--- config.mk ---
export PLATFORM = asap7
export DESIGN_NAME = sram_rr_arbiter
export DESIGN_NICKNAME = d
export VERILOG_FILES = /design/src/rtl/sram_rr_arbiter.sv
export SDC_FILE = /design/constraint.sdc
export NUM_CORES = 1
export LEC_CHECK = 0
export ABC_AREA = 1
export BUFFER_PORTS_ARGS = -buffer_cell BUFx3_ASAP7_75t_R
export CAP_MARGIN = 20
export CORE_ASPECT_RATIO = 1.2
export CORE_UTILIZATION = 48
export CORNER = TC
export CTS_CLUSTER_DIAMETER = 15
export DETAILED_ROUTE_END_ITERATION = 10
export PLACE_DENSITY = 0.84
export SLEW_MARGIN = 20
export SYNTH_ARGS = -nofsm -noshare
export SYNTH_HDL_FRONTEND = slang
export SYNTH_SLANG_ARGS = --single-unit
--- constraint.sdc ---
# times in ps, capacitances in fF
create_clock -name clk -period 220 [get_ports clk]
set_clock_uncertainty 20 [all_clocks]
set_input_delay 44 -clock clk [delete_from_list [all_inputs] [get_ports clk]]
set_output_delay 44 -clock clk [all_outputs]
set_load 10 [all_outputs]
--- src/rtl/sram_rr_arbiter.sv ---
// sram_rr_arbiter: two-port round-robin arbiter/sequencer in front of a single-port SRAM.
// Define SRAM_ARB_STATS_EN to add saturating per-port grant counters with a synchronous clear.
module sram_rr_arbiter #(
  parameter int WIDTH      = 4,
  parameter int DEPTH      = 32,
  parameter int ADDR_WIDTH = $clog2(DEPTH),
  parameter int RD_LAT     = 1
) (
  input  logic                  clk,
  input  logic                  rst,
  input  logic                  a_req,
  input  logic                  a_we,
  input  logic [ADDR_WIDTH-1:0] a_addr,
  input  logic [WIDTH-1:0]      a_wdata,
  output logic                  a_gnt,
  output logic                  a_rvalid,
  output logic [WIDTH-1:0]      a_rdata,
  input  logic                  b_req,
  input  logic                  b_we,
  input  logic [ADDR_WIDTH-1:0] b_addr,
  input  logic [WIDTH-1:0]      b_wdata,
  output logic                  b_gnt,
  output logic                  b_rvalid,
  output logic [WIDTH-1:0]      b_rdata,
`ifdef SRAM_ARB_STATS_EN
  input  logic                  stats_clr,
  output logic [15:0]           a_gnt_cnt,
  output logic [15:0]           b_gnt_cnt,
`endif
  output logic                  mem_wr_req,
  output logic                  mem_re_req,
  output logic [ADDR_WIDTH-1:0] mem_addr,
  output logic [WIDTH-1:0]      mem_din,
  input  logic [WIDTH-1:0]      mem_dout
);
  typedef enum logic [1:0] {IDLE, ISSUE, WAIT, RESP} state_t;
  state_t state_q, state_d;
  logic sel_b_q, sel_b_d, rr_b_q, rr_b_d, we_q, we_d, pick_b;
  logic [2:0] cnt_q, cnt_d;
  logic a_gnt_q, a_gnt_d, b_gnt_q, b_gnt_d, a_rvalid_q, a_rvalid_d, b_rvalid_q, b_rvalid_d;
  logic mem_wr_req_q, mem_wr_req_d, mem_re_req_q, mem_re_req_d;
  logic [ADDR_WIDTH-1:0] mem_addr_q, mem_addr_d;
  logic [WIDTH-1:0] mem_din_q, mem_din_d, a_rdata_q, a_rdata_d, b_rdata_q, b_rdata_d;
  // B wins only when A is idle or A held the previous grant
  assign pick_b = b_req && (!a_req || !rr_b_q);
  always_comb begin
    state_d = state_q;
    sel_b_d = sel_b_q;
    rr_b_d = rr_b_q;
    we_d = we_q;
    cnt_d = cnt_q;
    a_gnt_d = 1'b0;
    b_gnt_d = 1'b0;
    a_rvalid_d = 1'b0;
    b_rvalid_d = 1'b0;
    mem_wr_req_d = 1'b0;
    mem_re_req_d = 1'b0;
    mem_addr_d = mem_addr_q;
    mem_din_d = mem_din_q;
    a_rdata_d = a_rdata_q;
    b_rdata_d = b_rdata_q;
    case (state_q)
      IDLE: if (a_req || b_req) begin
        sel_b_d = pick_b;
        rr_b_d = pick_b;
        we_d = pick_b ? b_we : a_we;
        mem_addr_d = pick_b ? b_addr : a_addr;
        mem_din_d = pick_b ? b_wdata : a_wdata;
        a_gnt_d = !pick_b;
        b_gnt_d = pick_b;
        mem_wr_req_d = we_d;
        mem_re_req_d = !we_d;
        state_d = ISSUE;
      end
      ISSUE: begin
        state_d = we_q ? IDLE : WAIT;
        cnt_d = 3'(RD_LAT - 1);
      end
      WAIT: if (cnt_q == '0) begin
        a_rdata_d = sel_b_q ? a_rdata_q : mem_dout;
        b_rdata_d = sel_b_q ? mem_dout : b_rdata_q;
        a_rvalid_d = !sel_b_q;
        b_rvalid_d = sel_b_q;
        state_d = RESP;
      end else begin
        cnt_d = cnt_q - 3'd1;
      end
      default: state_d = IDLE;
    endcase
  end
  always_ff @(posedge clk) begin
    if (rst) begin
      state_q <= IDLE;
      sel_b_q <= 1'b0;
      rr_b_q <= 1'b1;
      we_q <= 1'b0;
      cnt_q <= '0;
      a_gnt_q <= 1'b0;
      b_gnt_q <= 1'b0;
      a_rvalid_q <= 1'b0;
      b_rvalid_q <= 1'b0;
      mem_wr_req_q <= 1'b0;
      mem_re_req_q <= 1'b0;
      mem_addr_q <= '0;
      mem_din_q <= '0;
      a_rdata_q <= '0;
      b_rdata_q <= '0;
    end else begin
      state_q <= state_d;
      sel_b_q <= sel_b_d;
      rr_b_q <= rr_b_d;
      we_q <= we_d;
      cnt_q <= cnt_d;
      a_gnt_q <= a_gnt_d;
      b_gnt_q <= b_gnt_d;
      a_rvalid_q <= a_rvalid_d;
      b_rvalid_q <= b_rvalid_d;
      mem_wr_req_q <= mem_wr_req_d;
      mem_re_req_q <= mem_re_req_d;
      mem_addr_q <= mem_addr_d;
      mem_din_q <= mem_din_d;
      a_rdata_q <= a_rdata_d;
      b_rdata_q <= b_rdata_d;
    end
  end
  assign a_gnt = a_gnt_q;
  assign b_gnt = b_gnt_q;
  assign a_rvalid = a_rvalid_q;
  assign b_rvalid = b_rvalid_q;
  assign a_rdata = a_rdata_q;
  assign b_rdata = b_rdata_q;
  assign mem_wr_req = mem_wr_req_q;
  assign mem_re_req = mem_re_req_q;
  assign mem_addr = mem_addr_q;
  assign mem_din = mem_din_q;
`ifdef SRAM_ARB_STATS_EN
  logic [15:0] a_cnt_q, a_cnt_d, b_cnt_q, b_cnt_d;
  // clear takes priority over a same-cycle grant
  always_comb begin
    a_cnt_d = stats_clr ? '0 : a_cnt_q + 16'(a_gnt_q && a_cnt_q != 16'hFFFF);
    b_cnt_d = stats_clr ? '0 : b_cnt_q + 16'(b_gnt_q && b_cnt_q != 16'hFFFF);
  end
  always_ff @(posedge clk) begin
    if (rst) begin
      a_cnt_q <= '0;
      b_cnt_q <= '0;
    end else begin
      a_cnt_q <= a_cnt_d;
      b_cnt_q <= b_cnt_d;
    end
  end
  assign a_gnt_cnt = a_cnt_q;
  assign b_gnt_cnt = b_cnt_q;
`endif
endmodule

--- asap7_excerpts/config.mk ---
# From asap7/config.mk (excerpt)
# A value set with ?= is a default, which the design's own settings replace.
export DONT_USE_CELLS          = *x1p*_ASAP7* *xp*_ASAP7*
export DONT_USE_CELLS          += SDF* ICG*
export PLACE_DENSITY ?= 0.60
export MIN_ROUTING_LAYER       ?= M2
export MIN_CLK_ROUTING_LAYER   ?= M4
export MAX_ROUTING_LAYER       ?= M7
--- asap7_excerpts/tech.lef ---
# From asap7/lef/asap7_tech_1x_201209.lef (excerpt)
LAYER M1
  TYPE ROUTING ;
  DIRECTION VERTICAL ;
  PITCH 0.036 ;
  WIDTH 0.018 ;
END M1
LAYER M2
  TYPE ROUTING ;
  DIRECTION HORIZONTAL ;
  WIDTH 0.018 ;
  PITCH 0.045 0.036 ;
END M2
LAYER M3
  TYPE ROUTING ;
  DIRECTION VERTICAL ;
  PITCH 0.036 ;
  WIDTH 0.018 ;
END M3
LAYER M4
  TYPE ROUTING ;
  DIRECTION HORIZONTAL ;
  PITCH 0.048 ;
  WIDTH 0.024 ;
END M4
LAYER M5
  TYPE ROUTING ;
  DIRECTION VERTICAL ;
  PITCH 0.048 ;
  WIDTH 0.024 ;
END M5
LAYER M6
  TYPE ROUTING ;
  DIRECTION HORIZONTAL ;
  PITCH 0.064 ;
  WIDTH 0.032 ;
END M6
LAYER M7
  TYPE ROUTING ;
  DIRECTION VERTICAL ;
  PITCH 0.064 ;
  WIDTH 0.032 ;
  TYPE ROUTING ;
  DIRECTION VERTICAL ;
END M7
# From asap7/lef/asap7sc7p5t_28_R_1x_220121a.lef (excerpt)
SITE asap7sc7p5t
  CLASS CORE ;
  SIZE 0.054 BY 0.270 ;
END asap7sc7p5t
--- asap7_excerpts/setRC.tcl ---
# From asap7/setRC.tcl (excerpt)
# kohm/um and fF/um, for estimates until the routed wires are extracted.
set_layer_rc -layer M2 -resistance 4.62311E-02 -capacitance 1.84542E-01
set_layer_rc -layer M3 -resistance 3.63251E-02 -capacitance 1.53955E-01
set_layer_rc -layer M4 -resistance 2.03083E-02 -capacitance 1.89434E-01
set_layer_rc -layer M5 -resistance 1.93005E-02 -capacitance 1.71593E-01
set_layer_rc -layer M6 -resistance 1.18619E-02 -capacitance 1.76146E-01
set_layer_rc -layer M7 -resistance 1.25311E-02 -capacitance 1.47030E-01
set_wire_rc -signal -resistance 3.23151E-02 -capacitance 1.73323E-01
set_wire_rc -clock -resistance 5.13971E-02 -capacitance 1.44549E-01
--- asap7_excerpts/cells.lib ---
/* Parts of the Liberty data used for synthesis and timing (excerpt, values as in the source). It
   holds, for a selection of cell families, the type with the most instances after synthesis of run
   1. Some cells of the worst setup path after layout of run 1 are included. Delay tables are given
   for some arcs of that path, cut to the rows and columns near its slews and loads. Of an arc's
   conditions, only those that set its delay on the path are kept. The other tables are samples, cut
   to their first index points. All files have the units and conditions of the first. Other cells,
   attributes and tables are omitted. */
/* asap7/lib/NLDM/asap7sc7p5t_AO_RVT_TT_nldm_211120.lib.gz */
library (asap7sc7p5t_AO_RVT_TT_nldm_211120) {
  delay_model : table_lookup;
  capacitive_load_unit (1,ff);
  leakage_power_unit : "1pW";
  time_unit : "1ps";
  voltage_unit : "1V";
  nom_temperature : 25;
  nom_voltage : 0.7;
  operating_conditions (PVT_0P7V_25C) {
    process : 1;
    temperature : 25;
    voltage : 0.7;
  }
  lu_table_template (delay_template_7x7_x1) {
    variable_1 : input_net_transition;
    variable_2 : total_output_net_capacitance;
  }
  cell (AOI21x1_ASAP7_75t_R) {
    area : 0.11664;
    leakage_power () {
      value : 126.959;
    }
    pin (Y) {
      direction : output;
      function : "(!A1 * !B) + (!A2 * !B)";
      max_capacitance : 23.04;
      timing () {
        related_pin : "B";
        timing_sense : negative_unate;
        timing_type : combinational;
        when : "(A1 * !A2)";
        cell_fall (delay_template_7x7_x1) {
          index_1 ("20, 40");
          index_2 ("2.88, 5.76, 11.52");
          values ( \
            "17.3159, 24.5138, 38.6495", \
            "23.159, 31.7754, 45.9512" \
          );
        }
      }
    }
    pin (A1) {
      direction : input;
      capacitance : 1.11252;
    }
    pin (A2) {
      direction : input;
      capacitance : 0.963289;
    }
    pin (B) {
      direction : input;
      capacitance : 1.13437;
    }
  }
}
/* asap7/lib/NLDM/asap7sc7p5t_INVBUF_RVT_TT_nldm_220122.lib.gz */
library (asap7sc7p5t_INVBUF_RVT_TT_nldm_211120) {
  lu_table_template (delay_template_7x7_x1) {
    variable_1 : input_net_transition;
    variable_2 : total_output_net_capacitance;
  }
  cell (BUFx3_ASAP7_75t_R) {
    area : 0.08748;
    pin (Y) {
      direction : output;
      function : "A";
      max_capacitance : 92.16;
      timing () {
        related_pin : "A";
        timing_sense : positive_unate;
        timing_type : combinational;
        cell_fall (delay_template_7x7_x1) {
          index_1 ("20, 40");
          index_2 ("5.76, 11.52, 23.04");
          values ( \
            "27.9728, 34.4761, 47.1618", \
            "34.4179, 41.1153, 53.6814" \
          );
        }
      }
    }
    pin (A) {
      direction : input;
      capacitance : 0.62959;
    }
  }
  cell (INVx1_ASAP7_75t_R) {
    area : 0.04374;
    leakage_power () {
      value : 51.1588;
    }
    pin (Y) {
      direction : output;
      function : "!A";
      max_capacitance : 46.08;
      timing () {
        related_pin : "A";
        timing_sense : negative_unate;
        timing_type : combinational;
        cell_fall (delay_template_7x7_x1) {
          index_1 ("20, 40, 80");
          index_2 ("0.72, 1.44");
          values ( \
            "10.1061, 13.3743", \
            "13.269, 17.8226", \
            "17.3575, 23.7179" \
          );
        }
      }
    }
    pin (A) {
      direction : input;
      capacitance : 0.619928;
    }
  }
}
/* asap7/lib/NLDM/asap7sc7p5t_OA_RVT_TT_nldm_211120.lib.gz */
library (asap7sc7p5t_OA_RVT_TT_nldm_211120) {
  lu_table_template (delay_template_7x7_x1) {
    variable_1 : input_net_transition;
    variable_2 : total_output_net_capacitance;
  }
  cell (OAI21x1_ASAP7_75t_R) {
    area : 0.11664;
    leakage_power () {
      value : 140.085;
    }
    pin (Y) {
      direction : output;
      function : "(!A1 * !A2) + (!B)";
      max_capacitance : 46.08;
      timing () {
        related_pin : "B";
        timing_sense : negative_unate;
        timing_type : combinational;
        when : "(!A1 * A2)";
        cell_rise (delay_template_7x7_x1) {
          index_1 ("10, 20, 40");
          index_2 ("0.72, 1.44");
          values ( \
            "7.60253, 9.22537", \
            "10.0604, 12.2765", \
            "13.3827, 16.5399" \
          );
        }
      }
    }
    pin (A1) {
      direction : input;
      capacitance : 1.1124;
    }
    pin (A2) {
      direction : input;
      capacitance : 0.952497;
    }
    pin (B) {
      direction : input;
      capacitance : 1.25069;
    }
  }
}
/* asap7/lib/NLDM/asap7sc7p5t_SEQ_RVT_TT_nldm_220123.lib */
library (asap7sc7p5t_SEQ_RVT_TT_nldm_220123) {
  lu_table_template (delay_template_7x7) {
    variable_1 : input_net_transition;
    variable_2 : total_output_net_capacitance;
  }
  power_lut_template (passive_power_template_7x1) {
    variable_1 : input_transition_time;
  }
  cell (DFFHQNx1_ASAP7_75t_R) {
    area : 0.2916;
    leakage_power () {
      value : 229.737;
    }
    pin (QN) {
      direction : output;
      function : "IQN";
      max_capacitance : 46.08;
      timing () {
        related_pin : "CLK";
        timing_sense : non_unate;
        timing_type : rising_edge;
        cell_fall (delay_template_7x7) {
          index_1 ("10, 20, 40, 80");
          index_2 ("2.88, 5.76, 11.52");
          values ( \
            "60.6831, 73.1098, 93.7363", \
            "63.9543, 76.3841, 97.0178", \
            "69.5821, 82.014, 102.663", \
            "77.3232, 89.7627, 110.403" \
          );
        }
      }
    }
    pin (CLK) {
      direction : input;
      capacitance : 0.474736;
      internal_power () {
        when : "(!D * !QN)";
        fall_power (passive_power_template_7x1) {
          index_1 ("5, 10");
          values ( \
            "0.573837, 0.570405" \
          );
        }
      }
    }
    pin (D) {
      direction : input;
      capacitance : 0.558822;
    }
    ff (IQN,IQNN) {
      clocked_on : "CLK";
      next_state : "!D";
    }
  }
}
/* asap7/lib/NLDM/asap7sc7p5t_SIMPLE_RVT_TT_nldm_211120.lib.gz */
library (asap7sc7p5t_SIMPLE_RVT_TT_nldm_211120) {
  lu_table_template (delay_template_7x7_x1) {
    variable_1 : input_net_transition;
    variable_2 : total_output_net_capacitance;
  }
  cell (NAND2x1_ASAP7_75t_R) {
    area : 0.08748;
    pin (Y) {
      direction : output;
      function : "(!A) + (!B)";
      max_capacitance : 46.08;
      timing () {
        related_pin : "A";
        timing_sense : negative_unate;
        timing_type : combinational;
        cell_rise (delay_template_7x7_x1) {
          index_1 ("40, 80, 160");
          index_2 ("0.72, 1.44");
          values ( \
            "21.3315, 25.3203", \
            "29.1912, 34.8475", \
            "40.4332, 48.1528" \
          );
        }
      }
    }
    pin (A) {
      direction : input;
      capacitance : 0.990183;
    }
    pin (B) {
      direction : input;
      capacitance : 0.990331;
    }
  }
}
### Cells and area after synthesis of run 1, for the excerpt's cell types

Cells by type:

| cell | count | area of all instances (µm²) |
|---|---|---|
| INVx1 | 51 | 2.231 |
| DFFHQNx1 | 31 | 9.040 |
| OAI21x1 | 28 | 3.266 |
| AOI21x1 | 22 | 2.566 |
| NAND2x1 | 19 | 1.662 |
| BUFx3 | 1 | 0.087 |
| other types (17) | 45 | 5.759 |
| total | 197 | 24.611 |

### Cell delays on the worst setup path of the routed design of run 1

With extracted wires. A load is pins plus wire; the timer also models wire resistance, so a delay can differ from the table's value at that load.

| start of the path | value |
|---|---|
| path type | flip-flop to flip-flop |
| clock arrival at the launching flip-flop | 51.0 ps |

Arc by arc:

| cell | timing arc | transitions | input wire delay (ps) | input transition (ps) | load (fF) | cell delay (ps) | arrival at the output (ps) |
|---|---|---|---|---|---|---|---|
| DFFHQNx1 | CLK->QN | rise->fall | 0.0 | 30.9 | 3.76 | 70.7 | 121.7 |
| NAND2x1 | A->Y | fall->rise | 0.1 | 41.8 | 1.33 | 25.1 | 146.9 |
| AOI21x1 | B->Y | rise->fall | 0.1 | 25.5 | 5.09 | 24.6 | 171.7 |
| BUFx3 | A->Y | fall->fall | 0.4 | 38.2 | 7.39 | 35.3 | 207.4 |
| OAI21x1 | B->Y | fall->rise | 0.6 | 22.9 | 1.12 | 11.8 | 219.8 |
| INVx1 | A->Y | rise->fall | 0.2 | 21.2 | 1.07 | 11.9 | 231.9 |
| AOI21x1 | A2->Y | fall->rise | 0.1 | 12.6 | 0.65 | 12.0 | 243.9 |

| at the end point | value |
|---|---|
| data arrival time | 244.0 ps |
| required time | 238.3 ps |
| slack | -5.7 ps |

==> flow_summary.ini, run 1 <==
[setup_path]
arrival_ps = 244
critPathLaunch = state_q[1]
reg2reg_slack_ps = -6
critPathTopFamily = flip-flops
critical_path_depth = 6
r2r-end = mem_din[3]
rr_worst_depth = 6
crit_end = mem_din[3]
r2r-start = state_q[1]
cp-start-kind = flop
worstSetupEndpointType = flop
max_stage_delay_ps = 71
cp_common_cell = AOI21x1
critPathKind = flop to flop
cp_cell_sequence = NAND2x1 -> AOI21x1 -> BUFx3 -> OAI21x1 -> INVx1 -> AOI21x1
path_buf_inv = 2
cp.required_ps = 238
crit_fanout = 6
slowest_stage = DFFHQNx1

[sta]
tightest_slew_ps = 62.1
final_max_slew_viol_count = 0
min_period_over_period = 1.03
rsz0062_at_grt = yes
fmax_ghz = 4.43
fin_hold_ws_ps = 1.55
finalCriticalPeriod_ps = 226
hold_violations = 0
fin_ws_ps = -5.71
setup_viol = 7
relSlewSlack = 0.806

[place]
io_buffers = 50
dpl.cell_count = 313
pre_cts_ws_ps = -1.20
post_dp_cell_area_sq_um = 31.2
gp_congestion = 0.530
hpwl_um = 326

[power_and_ir_drop]
seq_power_share = 0.378
pwr-share-comb = 0.413
swShare = 0.380
netSwitchingPower_uw = 202
pwr-share-clk = 0.209
leakage_nw = 34.3
irDropWorstVdd_uv = 3290
powerDensity_nw_per_um2 = 15200
p_int_uw = 329

[drt]
antenna_left = 0
dr_total_vias = 1741
dr.pass1.iters = 4
wl_m3_um = 223
drt_iter0_drc = 11
wl_m4_um = 53
wl_per_cell_um = 1.28
wirelength_um = 435
wl_m2_um = 142
drc = 0
avgViaCountPerCell = 5.11

[logic_synthesis]
yosysTopAreaCellShare = 0.367
syn_area_sq_um = 24.6
synth-seq-cells = 31
synth.avg_cell_area_sq_um = 0.125
seq_area_frac_synth = 0.367
syn_inst = 197
yosysWarningCount = 1
yosysUniqueCellTypes = 23
synth_area_leader_cell = DFFHQNx1
syn-num-nets = 225
synth.top_cells.by_area = DFFHQNx1 (37%), OAI21x1 (13%), AOI21x1 (10%), INVx1 (9.1%), NAND2x1 (6.8%)

[layout]
utilization = 0.712
diodes = 0
drive_gt1_frac = 0.453
instances_no_fill = 341
area_delta_synth_final_pct = 41.7
mostFrequentLayoutCell = BUFx3
nets = 312
final_area_sq_um = 34.9
mostFrequentLayoutCells = BUFx3 (51), INVx1 (35), DFFHQNx1 (31), OAI21x1 (28)

[die]
fp.dieH_um = 9.84
die_w_um = 8.54
row_count = 28
core_area_sq_um = 49.0
ioPinCount = 51
start_util = 0.502
dieArea_sq_um = 84.0

[global_routing]
track_usage = 0.0691
grt_pass1_vias = 1768
grt_max_degree = 18
grt_overflow = 0
grt_pass1_wl_um = 726

[cts]
clockRootBuffer = BUFx2
cts_buffers = 5
cts_buffer_depth = 2
cts_num_sinks = 31
cts_tree = built
cts_max_level = 2
clk_latency_ps = 52
clk_pin_slew_worst_paths_ps = 31

[worst_hold_path]
hp-class = input pin to flop

[outcome]
violations = negative setup slack
status = finished, violations left

[job]
drv_cap = 0
==> power by group through the flow <==
| stage | sequential [mW] | combinational (mW) | clock (mW) |
|---|---|---|---|
| 4_1_cts | 0.199 | 0.207 | 0.112 |
| 5_1_grt | 0.202 | 0.229 | 0.118 |
| 6_report | 0.201 | 0.220 | 0.111 |
| 2_1_floorplan | 0.205 | 0.153 | 0 |
| 3_3_place_gp | 0.206 | 0.196 | 0 |
| 3_5_place_dp | 0.206 | 0.197 | 0 |
==> registers in the layout (all words and copies together) (netlist names), 2 cells and up <==
signal / count
cnt_q: 3
mem_din: 4
mem_addr: 5
state_q: 2
a_rdata: 4
b_rdata: 4
==> tightest hold or removal path: stages <==
cell	delay, ps
BUFx3	14
INVx1	8
OAI21x1	8
INVx1	9
AOI21x1	9
==> routing by layer <==
metal | vias up | part of all wire | global-route usage
M1 | 770 | - | -
M2 | 870 | 0.33 | 0.121
M3 | 80 | 0.51 | 0.139
M4 | 21 | 0.12 | 0.0504
M5 | 0 | 0.037 | 0.0282
M6 | 0 | 0 | 0
M7 | - | 0 | 0
==> kinds of logic after synthesis <==
group | count (synthesis) | share of synthesized area
compound gates | 56 | 0.261
xor+xnor | 1 | 0.00652
buf+inv | 63 | 0.150
flops | 31 | 0.367
simple gates | 46 | 0.214
==> Yosys cell counts (all sizes together) <==
library cell  number
NAND3             10
OAI21             28
OA211              1
INV               55
NOR2              11
BUF                8
DFFHQN            31
AOI21             22
AO21               2
XNOR2              1
AND2               1
OA21               3
NAND2             22
AND3               2
==> timing repair <==
item,in CTS,in global routing
setup buffers,0,6
endpoints found under the hold margin,18,0
hold buffers,14,0
pin swaps,1,12
setup endpoints to repair,23,40
resized for setup,17,36
==> worst min-delay path by stage <==
stage | cells past startpoint | slack (ps) | start | to
after floorplan | 2 | 33 | a_addr[0] | mem_addr[0]
after global placement | 3 | 43 | a_rdata[2] | a_rdata[2]
after detailed placement | 3 | 44 | a_rdata[0] | a_rdata[0]
after CTS | 5 | 0.7 | b_wdata[2] | mem_din[2]
after global routing | 5 | 0.4 | b_addr[1] | mem_addr[1]
final | 5 | 2 | b_wdata[2] | mem_din[2]
==> metrics by stage <==
step | setup TNS [ps] | total power, mW
after floorplan | 0 | 0.358
after global placement | 0 | 0.402
after detailed placement | -7.78 | 0.403
after CTS | -12.0 | 0.518
after global routing | -173 | 0.548
final | -17.7 | 0.531
==> final cells by class <==
type / count / area [sq um]
flip-flops and latches: 31 / 9.04
repair buffers: 88 / 8.81
inverters: 55 / 2.77
multi-input cells: 103 / 11.9
clock inverters: 1 / 0.0729
fillers: 241 / 14.1
clock buffers: 7 / 0.685
well taps: 56 / 1.63
No activity file was read; power rests on OpenSTA's default activity.
==> run 2, diff against run 1 <==
CORE_UTILIZATION = 50   (was 48)
clock period = 210 ps   (was 220 ps; I/O delays follow)
==> flow_summary.ini, run 2 (synthesis results as in run 1) <==
[outcome]
status = finished, violations left
violations = negative setup slack

[cts]
clk_pin_slew_worst_paths_ps = 32
cts_buffer_depth = 2
cts_tree = built
clockRootBuffer = BUFx2
cts_buffers = 5
cts_num_sinks = 31
clk_latency_ps = 52
cts_max_level = 2

[power_and_ir_drop]
p_int_uw = 367
seq_power_share = 0.357
powerDensity_nw_per_um2 = 15500
irDropWorstVdd_uv = 3570
leakage_nw = 39.7
netSwitchingPower_uw = 223
pwr-share-comb = 0.442
pwr-share-clk = 0.201
swShare = 0.378
total_power_uw = 589

[global_routing]
grt_pass1_wl_um = 881
grt_max_degree = 18
grt_overflow = 0
track_usage = 0.0867
grt_pass1_vias = 2125

[die]
fp.dieH_um = 9.69
row_count = 28
start_util = 0.511
ioPinCount = 51
core_area_sq_um = 48.2
die_w_um = 8.40
dieArea_sq_um = 81.4

[sta]
fin_hold_ws_ps = 4.28
hold_violations = 0
setup_viol = 28
setup_tns_ps = -226
finalCriticalPeriod_ps = 222
rsz0062_at_grt = yes
fin_ws_ps = -12.3
relSlewSlack = 0.822
final_max_slew_viol_count = 0
fmax_ghz = 4.50
min_period_over_period = 1.06
tightest_slew_ps = 57.0

[layout]
nets = 346
area_delta_synth_final_pct = 54.7
diodes = 0
final_area_sq_um = 38.1
drive_gt1_frac = 0.517
mostFrequentLayoutCell = BUFx3
mostFrequentLayoutCells = BUFx3 (69), INVx1 (34), DFFHQNx1 (31), BUFx2 (30)
fill_cells = 201
utilization = 0.790
largest_reg_flops = 5

[setup_path]
worstSetupEndpointType = flop
cp_cell_sequence = NAND2x1 -> AOI21x1 -> BUFx3 -> NAND2x2 -> AOI21x1
arrival_ps = 241
cp.required_ps = 229
cp_common_cell = AOI21x1
critPathKind = flop to flop
max_stage_delay_ps = 74
slowest_stage = DFFHQNx1
crit_fanout = 6
cp-start-kind = flop

[drt]
wl_m2_um = 162
dr.pass1.iters = 4
antenna_left = 0
wl_per_cell_um = 1.41
wl_m3_um = 292
dr_total_vias = 1965
wirelength_um = 527
wl_m4_um = 56
avgViaCountPerCell = 5.24
drc = 0
drt_iter0_drc = 22

[place]
hpwl_um = 328
io_buffers = 50
post_dp_cell_area_sq_um = 31.3
gp_congestion = 0.498

[worst_hold_path]
hp-class = input pin to flop

[job]
drv_cap = 0
## run 2: cell count changes in the layout (fill, tap and decap cells not counted), sizes merged
cell,before,now
BUF,95,129
## run 2: critical path, delay by kind of cell, from the launching register on
family	cells	cell delay, ps
AOI/OAI and AO/OA	2	51
and+or+nand+nor	2	32
DFF	1	74
buffers and inverters	1	30
## run 2: final cells by class
| type | instances | area (sq um) | share of cell area |
|---|---|---|---|
| multi-input combinational | 103 | 11.9 | 0.313 |
| sequential | 31 | 9.04 | 0.237 |
| clock inverter | 1 | 0.0729 | 0.00191 |
| timing repair buffer | 122 | 11.9 | 0.314 |
| clock buffer | 7 | 0.685 | 0.0180 |
| tap | 56 | 1.63 | 0.0429 |
| inverter | 55 | 2.77 | 0.0728 |
## run 2: stage by stage
step | std cells | setup slack [ps]
finish | 375 | -12.3
global route | 375 | -21.8
CTS | 359 | -10.0
detailed placement | 314 | -9.13
global placement | 314 | -8.16
floorplan | 197 | -5.69
## run 2: path summary, 6_finish.rpt
kind | slack, ps | end | startpoint | cells after the start
setup / recovery | -12 | mem_re_req | state_q[0] | 5
hold / removal | 4 | mem_addr[1] | rst | 4
setup reg to reg | -12 | mem_re_req | state_q[0] | 5
hold reg to reg | 55 | rr_b_q | rr_b_q | 3
## run 2: timing repair
action | CTS | global route
pin swaps | 1 | 17
hold buffers | 22 | 3
setup buffers | 15 | 12
gates cloned | 0 | 1
endpoints found under the hold margin | 18 | 3
gates resized for setup | 61 | 6
setup endpoints to repair | 41 | 50
## run 2: power by group through the flow
stage / clock (mW) / combinational [mW] / sequential (mW)
2_1_floorplan: 0 / 0.160 / 0.215
6_report: 0.119 / 0.260 / 0.210
3_5_place_dp: 0 / 0.206 / 0.216
3_3_place_gp: 0 / 0.204 / 0.216
4_1_cts: 0.119 / 0.242 / 0.210
5_1_grt: 0.126 / 0.270 / 0.211
## run 2: routing by layer
| metal | up-vias | part of all wire | global-route usage |
|---|---|---|---|
| M1 | 838 | - | - |
| M2 | 1011 | 0.31 | 0.144 |
| M3 | 94 | 0.55 | 0.200 |
| M4 | 22 | 0.11 | 0.0485 |
| M5 | 0 | 0.030 | 0.0268 |
| M6 | 0 | 0 | 0 |
| M7 | - | 0 | 0 |
